`src/rtl/fetch_stage.sv`:
```
// Instruction fetch stage: owns the PC and the IF/ID pipeline register.
// Redirects come from EX (branch, jump, JR); stall freezes everything, and halt stops fetching until reset.
module fetch_stage #(
  parameter logic [31:0] PC_INIT = 32'h00000000
) (
  input  logic        CLK,
  input  logic        nRST,
  input  logic        ihit,
  input  logic        stall,
  input  logic        flush,
  input  logic        halt,
  input  logic [1:0]  pc_src,
  input  logic        branch_taken,
  input  logic [31:0] ex_npc,
  input  logic [15:0] ex_imm16,
  input  logic [25:0] ex_jaddr,
  input  logic [31:0] ex_rs_data,
  input  logic [31:0] imemload,
  output logic        imemREN,
  output logic [31:0] imemaddr,
  output logic [31:0] ifid_instr,
  output logic [31:0] ifid_npc,
  output logic        ifid_valid
);

  localparam logic [1:0] SRC_SEQ    = 2'b00;
  localparam logic [1:0] SRC_BRANCH = 2'b01;
  localparam logic [1:0] SRC_JUMP   = 2'b10;
  localparam logic [1:0] SRC_JR     = 2'b11;

  logic [31:0] pc_reg, pc_next;
  logic [31:0] instr_reg, instr_next;
  logic [31:0] npc_reg, npc_next;
  logic        valid_reg, valid_next;
  logic        halted_reg, halted_next;

  logic [31:0] pc_plus4;
  logic [31:0] branch_target;
  logic [31:0] jump_target;
  logic [31:0] redirect_target;
  logic        redirect;

  assign pc_plus4      = pc_reg + 32'd4;
  assign branch_target = ex_npc + {{14{ex_imm16[15]}}, ex_imm16, 2'b00};
  assign jump_target   = {ex_npc[31:28], ex_jaddr, 2'b00};

  always_comb begin
    redirect        = 1'b0;
    redirect_target = pc_reg;
    case (pc_src)
      SRC_SEQ: begin
        redirect        = 1'b0;
        redirect_target = pc_reg;
      end
      SRC_BRANCH: begin
        redirect        = branch_taken;
        redirect_target = branch_target;
      end
      SRC_JUMP: begin
        redirect        = 1'b1;
        redirect_target = jump_target;
      end
      SRC_JR: begin
        redirect        = 1'b1;
        redirect_target = ex_rs_data;
      end
      default: begin
        redirect        = 1'b0;
        redirect_target = pc_reg;
      end
    endcase
  end

  always_comb begin
    pc_next = pc_reg;
    if (halted_reg || stall) begin
      pc_next = pc_reg;
    end else if (redirect) begin
      pc_next = redirect_target;
    end else if (ihit) begin
      pc_next = pc_plus4;
    end
  end

  // A redirect or flush squashes whatever word is arriving this cycle.
  always_comb begin
    instr_next = instr_reg;
    npc_next   = npc_reg;
    valid_next = valid_reg;
    if (!stall) begin
      if (redirect || flush || halted_reg || !ihit) begin
        instr_next = 32'd0;
        npc_next   = 32'd0;
        valid_next = 1'b0;
      end else begin
        instr_next = imemload;
        npc_next   = pc_plus4;
        valid_next = 1'b1;
      end
    end
  end

  assign halted_next = halted_reg | halt;

  always_ff @(posedge CLK or negedge nRST) begin
    if (!nRST) begin
      pc_reg     <= PC_INIT;
      instr_reg  <= 32'd0;
      npc_reg    <= 32'd0;
      valid_reg  <= 1'b0;
      halted_reg <= 1'b0;
    end else begin
      pc_reg     <= pc_next;
      instr_reg  <= instr_next;
      npc_reg    <= npc_next;
      valid_reg  <= valid_next;
      halted_reg <= halted_next;
    end
  end

  assign imemaddr   = pc_reg;
  assign imemREN    = !halted_reg;
  assign ifid_instr = instr_reg;
  assign ifid_npc   = npc_reg;
  assign ifid_valid = valid_reg;

endmodule

```
`config.mk`:
```
export PLATFORM = asap7
export DESIGN_NAME = fetch_stage
export DESIGN_NICKNAME = d
export VERILOG_FILES = /design/src/rtl/fetch_stage.sv
export SDC_FILE = /design/constraint.sdc
export NUM_CORES = 1
export LEC_CHECK = 0
export BUFFER_PORTS_ARGS = -buffer_cell BUFx4_ASAP7_75t_R
export CORE_AREA = 1 1 15.1 15.3
export CORNER = WC
export DETAILED_ROUTE_END_ITERATION = 12
export DIE_AREA = 0 0 16.1 16.3
export PLACE_DENSITY = 0.9
export SKIP_LAST_GASP = 1
export SYNTH_ARGS = -nofsm -noshare
export SYNTH_HDL_FRONTEND = slang
export SYNTH_SLANG_ARGS = --single-unit
```
`constraint.sdc`:
```
# times in ps, capacitances in fF
create_clock -name CLK -period 1080 [get_ports CLK]
set_input_delay 0 -clock CLK [delete_from_list [all_inputs] [get_ports CLK]]
set_output_delay 0 -clock CLK [all_outputs]
set_load 2 [all_outputs]
```
==> metrics.txt, run 1 <==
Routability Congestion 0.587; gr usage total 14.4%; mapped cell area 115 um^2; Int Pwr 0.0971 mW; number of remaining DRC errors 0; final setup fails 0; worst vdd ir 0.502 mV; DR WL/cell 2.25 um; Comb power frac 39.9%; Seq/Total Area, Yosys 32.2%; die area 262 um^2; crit path max fanout 10; drt initial violations 271; final net count 1442; area of the multi-input gates 65.8 um^2; Worst Path Required 1176 ps; vias per cell 7.43; top-area cell type share of the netlist area 32.2%; RSZ-0062 raised after global routing no; crit start category flip-flop; vias in the first global route 9469; f_max 1230 MHz; Tmin final 814 ps; GRT overflow 0; pwr/cell area 1020 mW/mm^2; mean cell area of the mapped netlist 0.129 um^2; CP endpoint kind flip-flop; Reg clk slew, reported paths 44 ps; setup bufs post-CTS 0; slew margin rel. 17.0%; Filler cells 856; asr flop ratio synth 100%; cell taking the most area after synthesis DFFASRHQNx1; status complete, no violations; Sw Ratio 36.7%; Synth Register Bits 98; Distinct cells, synth 40; clock latency on the worst-skew pair 99 ps; clock power share 30.3%; Layout area overhead 32.6%; arrival time worst endpoint 911 ps; PortBufs 244; leading cell type in the layout, fill and taps excluded BUFx4; Reg area 37.1 um^2; H-tree levels 3; ys flop type DFFASRHQNx1; Worst Hold Class primary input to async pin; core area 197 um^2; Final Hold Viols 0; detailed placement HPWL 2.23 mm; Antenna Violating Nets Remaining 0; first-pass GRT wire length 4.91 mm; Static Leakage 1910 nW; top post-synthesis cells by area DFFASRHQNx1, AO22x1, AO21x1; period utilisation layout 75.4%; Min Hold Slack 5.21 ps; max-slew violations 0; CTS tree done; crit path cell chain OR5x1 > OR5x1 > OR4x1 > OR3x1 > OR3x2 > OR2x2 > XNOR2x1 > OR3x1 > OA211x2; Flop pwr share 29.8%; DRT Wirelength 3.16 mm; Die X 16.1 um; Final Skew 8.05 ps; Slew @ Worst Pin 266 ps; CP max stage cell DFFASRHQNx1; clk sinks 98; max_cap viols 0; Root Buffer BUFx4; setup_tns 0 ps; via count 10400; I/O pin count 245; most frequent cells in the layout BUFx4, INVx1, BUFx2; layout cell share with drive strength beyond 1 45.8%; max incr delay on CP 139 ps; NetSw 0.0573 mW; largest net degree at the start of global routing 67; # diodes 0; CTS buffer count 9; initial core utilization 58.5%; total number of yosys warnings 1; CP Class flip-flop to flip-flop; Synth Instances 896; Die Y 16.3 um; row count 52; Max clock buf depth 2; R2R setup slack 266 ps; drt pass-1 iters 5; Post-CTS Hold Fix Bufs 121
==> critical path, delay by kind of cell (launching register included) <==
kind,cells,cell delay (ps)
AO/OA/AOI/OAI,1,57
XOR/XNOR,1,35
flip-flops,1,139
AND/OR/NAND/NOR,7,577
==> cells by family (layout without fill, tap and decap cells) <==
family          after synthesis  in the layout  share of synthesized area (%)
other cells                   1             98                         0.0380
flops                        98             98                           32.2
simple gates                191            191                           15.1
buf+inv                     220            526                           10.6
compound gates              311            311                           31.7
fa+ha+maj                     9              9                           1.09
xor+xnor                     66             66                           9.20
==> final timing paths <==
| kind | start | end | cells after the start |
|---|---|---|---|
| min in group CLK | ex_rs_data[2] | imemaddr[2] | 4 |
| hold reg to reg | ifid_npc[8] | ifid_npc[8] | 2 |
| setup / recovery | imemaddr[2] | imemaddr[30] | 9 |
| hold / removal | nRST | ifid_instr[31] | 5 |
| setup reg to reg | imemaddr[2] | imemaddr[30] | 9 |
| max in group asynchronous | nRST | ifid_instr[1] | 5 |
==> cells in the mapped netlist (all sizes together), types with 21 or more instances <==
cell type and number:
NOR2 21, DFFASRHQN 98, AND2 41, INV 138, OR2 23, OA21 23, AO21 93, BUF 82
XOR2 26, XNOR2 40, OR3 33, AO32 35, AO22 65, NAND2 25
==> layout make-up <==
cell class	instances	area share [%]
clock buffer	10	0.716
clock inverter	6	0.649
inverter	138	3.95
multi-input combinational	577	43.1
sequential	98	24.3
tap	104	1.99
tie	98	2.81
timing repair buffer	372	22.5
==> through the flow <==
| stage | setup slack [ps] | total power, mW | cell area (um^2) | instances | utilization, % |
|---|---|---|---|---|---|
| finish | 266 | 0.156 | 153 | 1403 | 77.5 |
| global route | 254 | 0.161 | 153 | 1403 | 77.5 |
| CTS | 277 | 0.155 | 153 | 1401 | 77.4 |
| detailed placement | 282 | 0.105 | 142 | 1264 | 71.8 |
| global placement | 297 | 0.105 | 142 | 1264 | 71.8 |
| floorplan | 313 | 0.0878 | 119 | 993 | - |
==> power by group through the flow <==
stage | sequential, mW | clock, mW | combinational [mW]
after floorplan | 0.0482 | 0 | 0.0396
after global placement | 0.0482 | 0 | 0.0565
after detailed placement | 0.0482 | 0 | 0.0569
after CTS | 0.0465 | 0.0467 | 0.0614
after global routing | 0.0465 | 0.0493 | 0.0648
final | 0.0465 | 0.0474 | 0.0624
==> routing by layer <==
layer	global-route usage, %	wire [um]	share of wire, %
M7	0	0	0
M4	4.08	468	15
M2	32.3	1020	32
M3	29.6	1550	49
M5	4.15	129	4.1
M6	0	0	0
(Power assumes the default switching activity.)
==> run 2, diff against run 1 <==
- ABC_AREA: not set -> 1
- CORE_AREA: 1 1 15.1 15.3 -> 1 1 16.1 16.3
- DIE_AREA: 0 0 16.1 16.3 -> 0 0 17.1 17.3
- PLACE_DENSITY: 0.9 -> 0.84
- clock period: 1080 -> 820 ps (I/O delays scaled with it)
==> run 2 against run 1 <==
Against the previous run: clock skew up 1.6 ps; die area up 13%; largest cell class unchanged; total power up 51%; maximum frequency up 42%; cell count up 14%.
==> metrics.txt, run 2 <==
detailed placement HPWL 2.53 mm (was 2.23 mm); Routability Congestion 0.571 (was 0.587); DRT Wirelength 3.42 mm (was 3.16 mm); Root Buffer BUFx4 (unchanged); Antenna Violating Nets Remaining 0 (unchanged); Final Hold Viols 0 (unchanged); asr flop ratio synth 100% (unchanged); CP max stage cell DFFASRHQNx1 (unchanged); Synth Register Bits 98 (unchanged); final setup fails 0 (unchanged); vias in the first global route 10300 (was 9469); gr usage total 13.9% (was 14.4%); RR Endpoint imemaddr[31] (was imemaddr[30]); top post-synthesis cells by area DFFASRHQNx1, OAI21x1, AOI21x1 (was DFFASRHQNx1, AO22x1, AO21x1); CTS buffer count 9 (unchanged); ys flop type DFFASRHQNx1 (unchanged); I/O pin count 245 (unchanged); max-slew violations 0 (unchanged); crit path max fanout 5 (was 10); crit path cell chain NOR2x1 > NAND2x1 > NOR2x1 > NAND3x1 > INVx1 > NAND2x1 > NOR2x1 > XOR2x2 > OAI21x1 > OAI21x1 (was OR5x1 > OR5x1 > OR4x1 > OR3x1 > OR3x2 > OR2x2 > XNOR2x1 > OR3x1 > OA211x2); row count 56 (was 52); Static Leakage 2080 nW (was 1910 nW); Tmin final 574 ps (was 814 ps); Worst Reg2Reg Path Length in Cells 10 (was 9); drt initial violations 246 (was 271); mean cell area of the mapped netlist 0.126 um^2 (was 0.129 um^2); Distinct cells, synth 42 (was 40); CTS tree done (unchanged); Die Y 17.3 um (was 16.3 um); drt pass-1 iters 4 (was 5); GRT overflow 0 (unchanged); DR WL/cell 2.13 um (was 2.25 um); number of remaining DRC errors 0 (unchanged); max incr delay on CP 123 ps (was 139 ps); H-tree levels 3 (unchanged); total number of yosys warnings 1 (unchanged); Min Hold Slack 0.688 ps (was 5.21 ps); largest net degree at the start of global routing 61 (was 67); dpl cells 1395 (was 1264); Layout area overhead 36.8% (was 32.6%); most common cell in the netlist INVx1 (unchanged); worst vdd ir 1.12 mV (was 0.502 mV); leading cell type in the layout, fill and taps excluded BUFx4 (unchanged); CP endpoint kind flip-flop (unchanged); cell taking the most area after synthesis DFFASRHQNx1 (unchanged); Worst Hold Class primary input to flip-flop (was primary input to async pin); initial core utilization 54.2% (was 58.5%); die area 296 um^2 (was 262 um^2); f_max 1740 MHz (was 1230 MHz); Hold Path End ifid_npc[11]; first-pass GRT wire length 5.34 mm (was 4.91 mm); crit start category flip-flop (unchanged); setup_tns 0 ps (unchanged); arrival time worst endpoint 643 ps (was 911 ps); worst hold path startpoint flush; max_cap viols 0 (unchanged); Worst Path Required 889 ps (was 1176 ps); mapped cell area 123 um^2 (was 115 um^2); post-layout power 0.237 mW (was 0.156 mW); slew margin rel. 17.2% (was 17.0%); hold depth 4; Seq/Total Area, Yosys 30.1% (was 32.2%); DP Worst Slack 250 ps (was 282 ps); Final WS setup 246 ps (was 266 ps); Max clock buf depth 2 (unchanged); clk sinks 98 (unchanged); top-area cell type share of the netlist area 30.1% (was 32.2%); critical path startpoint imemaddr[2] (unchanged); Filler cells 1067 (was 856); vias per cell 6.90 (was 7.43); CP Class flip-flop to flip-flop (unchanged); # diodes 0 (unchanged); core area 228 um^2 (was 197 um^2); pwr/cell area 1400 mW/mm^2 (was 1020 mW/mm^2); final net count 1634 (was 1442); Synth Instances 977 (was 896); Reg clk slew, reported paths 53 ps (was 44 ps); most frequent CP cell NOR2x1; Slew @ Worst Pin 265 ps (was 266 ps); status complete, no violations (unchanged); most frequent cells in the layout BUFx4, BUFx2, INVx1 (was BUFx4, INVx1, BUFx2); Post-synth top cells INVx1, DFFASRHQNx1, NOR2x1 (was INVx1, DFFASRHQNx1, AO21x1); via count 11100 (was 10400); period utilisation layout 70.0% (was 75.4%); final non-filler cell total 1603 (was 1403); clock latency on the worst-skew pair 101 ps (was 99 ps); R2R setup slack 246 ps (was 266 ps); Die X 17.1 um (was 16.1 um); PortBufs 244 (unchanged); layout cell share with drive strength beyond 1 40.6% (was 45.8%); Final Skew 9.67 ps (was 8.05 ps); RSZ-0062 raised after global routing no (unchanged); worst r2r src imemaddr[2] (unchanged)
==> run 2: changes by cell type after synthesis, sizes merged, moves of 26 or more <==
cell / before / now
AO32: 35 / 3
OAI21: 6 / 82
BUF: 82 / 43
XOR2: 26 / 52
INV: 138 / 186
AOI21: 20 / 71
AND2: 41 / 12
NOR2: 21 / 94
NAND2: 25 / 88
AO21: 93 / 43
==> run 2: logic make-up (layout without fill, tap and decap cells) <==
family / count (synthesis) / count (layout) / synth area share (%)
buf+inv: 229 / 646 / 10.1
fa+ha+maj: 2 / 2 / 0.272
flops: 98 / 98 / 30.1
compound gates: 322 / 322 / 31.0
other cells: 1 / 98 / 0.0355
simple gates: 254 / 254 / 19.2
xor+xnor: 71 / 71 / 9.30
==> run 2: how the worst max path moves through the flow <==
stage | slack, ps | cells after the start | endpoint
floorplan | 327 | 10 | imemaddr[31]
global placement | 258 | 7 | ifid_npc[26]
detailed placement | 250 | 10 | imemaddr[6]
CTS | 252 | 10 | imemaddr[31]
global route | 223 | 10 | imemaddr[31]
finish | 246 | 10 | imemaddr[31]
==> run 2: cell type report <==
class | count | area (um^2) | area share (%)
timing repair buffer | 444 | 39.6 | 23.5
inverter | 186 | 8.34 | 4.94
clock inverter | 7 | 1.49 | 0.881
sequential | 98 | 37.1 | 22.0
tie | 98 | 4.29 | 2.54
multi-input combinational | 649 | 73.7 | 43.7
clock buffer | 9 | 0.919 | 0.544
tap | 112 | 3.27 | 1.94
==> run 2: stage by stage <==
step	utilization (%)	cell area [um^2]
floorplan	-	128
global placement	66.8	152
detailed placement	66.8	152
CTS	74.0	169
global route	74.1	169
finish	74.1	169
==> run 2: critical path, delay by kind of cell, from the launching register on <==
family | cells | cell delay (ps)
DFF | 1 | 123
AOI/OAI and AO/OA | 2 | 46
buffers and inverters | 1 | 44
xor gates and xnor gates | 1 | 60
and+or+nand+nor | 6 | 265
==> run 2: metal layers <==
metal	global-route usage [%]	wire length, um
M2	30.5	1080
M3	30.2	1770
M4	2.86	416
M5	3.64	149
M6	0	0
M7	0	0
==> run 2: timing repair <==
action	4_1_cts	5_1_grt
hold endpoints to repair	153	2
setup buffers	0	0
setup endpoints to repair	0	0
hold buffers	189	3
==> run 2: report_power, final <==
part           internal (mW)  leakage [nW]         switching [mW]
combinational         0.0475          1840                 0.0524
sequential            0.0686           211  0.0000000000000000128
clock                 0.0214          29.7                 0.0446
==> run 3, diff against run 2 <==
- CORE_AREA: 1 1 16.1 16.3 -> 1 1 16.9 17.1
- DIE_AREA: 0 0 17.1 17.3 -> 0 0 17.9 18.1
- PLACE_DENSITY: 0.84 -> 0.8
- clock period: 820 -> 485 ps (I/O delays scaled with it)
==> run 3 against run 2 <==
Against the previous run: critical path depth down 1; maximum frequency up 22%; cell area up 1.8%; cell count up 2.4%; global-route usage down 1.1 points; clock power up 66%; non-clock buffer count up 32; hold slack better by 1.8 ps; die area up 9.5%; largest cell class unchanged; core utilization down 5.9 points; register-to-register slack worse by 230 ps; via count down 0.69%.
==> metrics.txt, run 3 (synthesized netlist as in run 2, its figures left out) <==
status complete, no violations (unchanged); row count 59 (was 56); M3 routed WL 1.72 mm (was 1.77 mm); drt initial violations 176 (was 246); GRT M4 Usage 2.42% (was 2.86%); final setup fails 0 (unchanged); via count 11000 (was 11100); Static Leakage 2150 nW (was 2080 nW); dpl cells 1430 (was 1395); first-pass GRT wire length 5.31 mm (was 5.34 mm); GR peak layer M2 (unchanged); M3 Use GR 27.2% (was 30.2%); crit start category flip-flop (unchanged); # diodes 0 (unchanged); DRT Wirelength 3.44 mm (was 3.42 mm); leading cell type in the layout, fill and taps excluded BUFx4 (unchanged); Root Buffer BUFx4 (unchanged); CP endpoint kind flip-flop (unchanged); max_cap viols 0 (unchanged); layout cell share with drive strength beyond 1 42.0% (was 40.6%); delay-heaviest family, CP simple AND/OR/NAND/NOR gates (unchanged); Worst Path Required 555 ps (was 889 ps); CTS buffer count 9 (unchanged); arrival time worst endpoint 542 ps (was 643 ps); initial core utilization 48.9% (was 54.2%); detailed placement HPWL 2.57 mm (was 2.53 mm); Worst Hold Class primary input to flip-flop (unchanged); number of remaining DRC errors 0 (unchanged); CP Class flip-flop to flip-flop (unchanged); Final Hold Viols 0 (unchanged); clock latency on the worst-skew pair 100 ps (was 101 ps); Tmin final 472 ps (was 574 ps); die area 324 um^2 (was 296 um^2); setup_tns 0 ps (unchanged); max incr delay on CP 100 ps (was 123 ps); vias per cell 6.69 (was 6.90); worst vdd ir 1.67 mV (was 1.12 mV); M4 Wirelength 386 um (was 416 um); Routability Congestion 0.614 (was 0.571); vias in the first global route 10400 (was 10300); RSZ-0062 raised after global routing yes (was no); Reg clk slew, reported paths 51 ps (was 53 ps); max-slew violations 0 (unchanged); largest net degree at the start of global routing 60 (was 61); clk sinks 98 (unchanged); core area 252 um^2 (was 228 um^2); gr usage total 12.7% (was 13.9%); f_max 2120 MHz (was 1740 MHz); period utilisation layout 97.4% (was 70.0%); DR WL/cell 2.10 um (was 2.13 um); crit path max fanout 5 (unchanged); Die Y 18.1 um (was 17.3 um); I/O pin count 245 (unchanged); CTS tree done (unchanged); Die X 17.9 um (was 17.1 um); DRT M2 WL 1.17 mm (was 1.08 mm); GRT overflow 0 (unchanged); most frequent cells in the layout BUFx4, BUFx2, INVx1 (unchanged); CP max stage cell DFFASRHQNx1 (unchanged); Max clock buf depth 2 (unchanged); CP Buf/Inv Count 0 (was 1); H-tree levels 3 (unchanged); Layout area overhead 39.2% (was 36.8%); slew margin rel. 14.8% (was 17.2%); Antenna Violating Nets Remaining 0 (unchanged); final non-filler cell total 1641 (was 1603); pwr/cell area 2310 mW/mm^2 (was 1400 mW/mm^2); PortBufs 244 (unchanged); Final Skew 8.83 ps (was 9.67 ps); drt pass-1 iters 4 (unchanged); crit path cell chain NOR2x1 > NAND2x1 > NOR2x2 > NAND2x1 > NOR2x1 > AND3x1 > XOR2x2 > AOI21x1 > OAI21x1 (was NOR2x1 > NAND2x1 > NOR2x1 > NAND3x1 > INVx1 > NAND2x1 > NOR2x1 > XOR2x2 > OAI21x1 > OAI21x1); final net count 1666 (was 1634); Slew @ Worst Pin 273 ps (was 265 ps); grt M2 use 28.5% (was 30.5%)
## run 3: cell types whose count changed in the layout (fill, tap and decap cells not counted), sizes merged
cell     change
CKINVDC      +1
INV          -1
BUF         +32
## run 3: worst reg2reg max path, stage by stage (launching register included)
cell and delay, ps:
DFFASRHQNx1 100, NOR2x1 33, NAND2x1 36, NOR2x2 34, NAND2x1 52, NOR2x1 43
AND3x1 43, XOR2x2 59, AOI21x1 18, OAI21x1 26
## run 3: final cells by class
cell class | instances | area (um^2)
Multi-Input combinational cell | 649 | 73.8
Tie cell | 98 | 4.29
Sequential cell | 98 | 37.1
Clock buffer | 9 | 0.919
Tap cell | 118 | 3.44
Timing Repair Buffer | 476 | 42.2
Clock inverter | 7 | 1.63
Inverter | 186 | 8.34
Fill cell | 1234 | 80.3
## run 3: metrics by stage
step / util [%] / total power, mW / setup WS (ps) / hold slack, ps / area [um^2]
floorplan: - / 0.227 / 1.53 / -28.2 / 128
global placement: 61.4 / 0.269 / 21.0 / 40.3 / 155
detailed placement: 61.4 / 0.270 / 13.5 / 40.8 / 155
CTS: 67.9 / 0.395 / 5.33 / 0.479 / 171
global route: 68.1 / 0.410 / -1.97 / 0.187 / 172
finish: 68.1 / 0.397 / 12.6 / 2.49 / 172
## run 3: metal layers
layer / up-vias / share of wire (%)
M1: 4188 / -
M3: 833 / 50
M2: 5803 / 34
M7: - / 0
M5: 0 / 4.9
M6: 0 / 0
M4: 160 / 11
## run 3: final timing paths
check,from,slack [ps],cells after the start,end
max in group asynchronous,nRST,427,5,imemaddr[11]
worst min register to register,ifid_npc[27],82,1,ifid_npc[27]
worst min-delay path,ex_jaddr[19],2,5,imemaddr[21]
worst max register to register,imemaddr[2],13,9,imemaddr[20]
min in group asynchronous,nRST,9,5,ifid_instr[2]
worst max-delay path,imemaddr[2],13,9,imemaddr[20]
## run 3: where the power goes
group / leakage (nW) / internal, mW / total [mW] / switching [mW]
combinational: 1910 / 0.0806 / 0.171 / 0.0885
sequential: 211 / 0.116 / 0.116 / 0.0000000000000000207
clock: 29.3 / 0.0359 / 0.110 / 0.0739
total: 2150 / 0.233 / 0.397 / 0.162
## run 3: timing repair
action,in CTS,in global routing
endpoints found under the setup margin,0,9
hold buffers,187,4
endpoints found under the hold margin,117,4
setup buffers,0,4
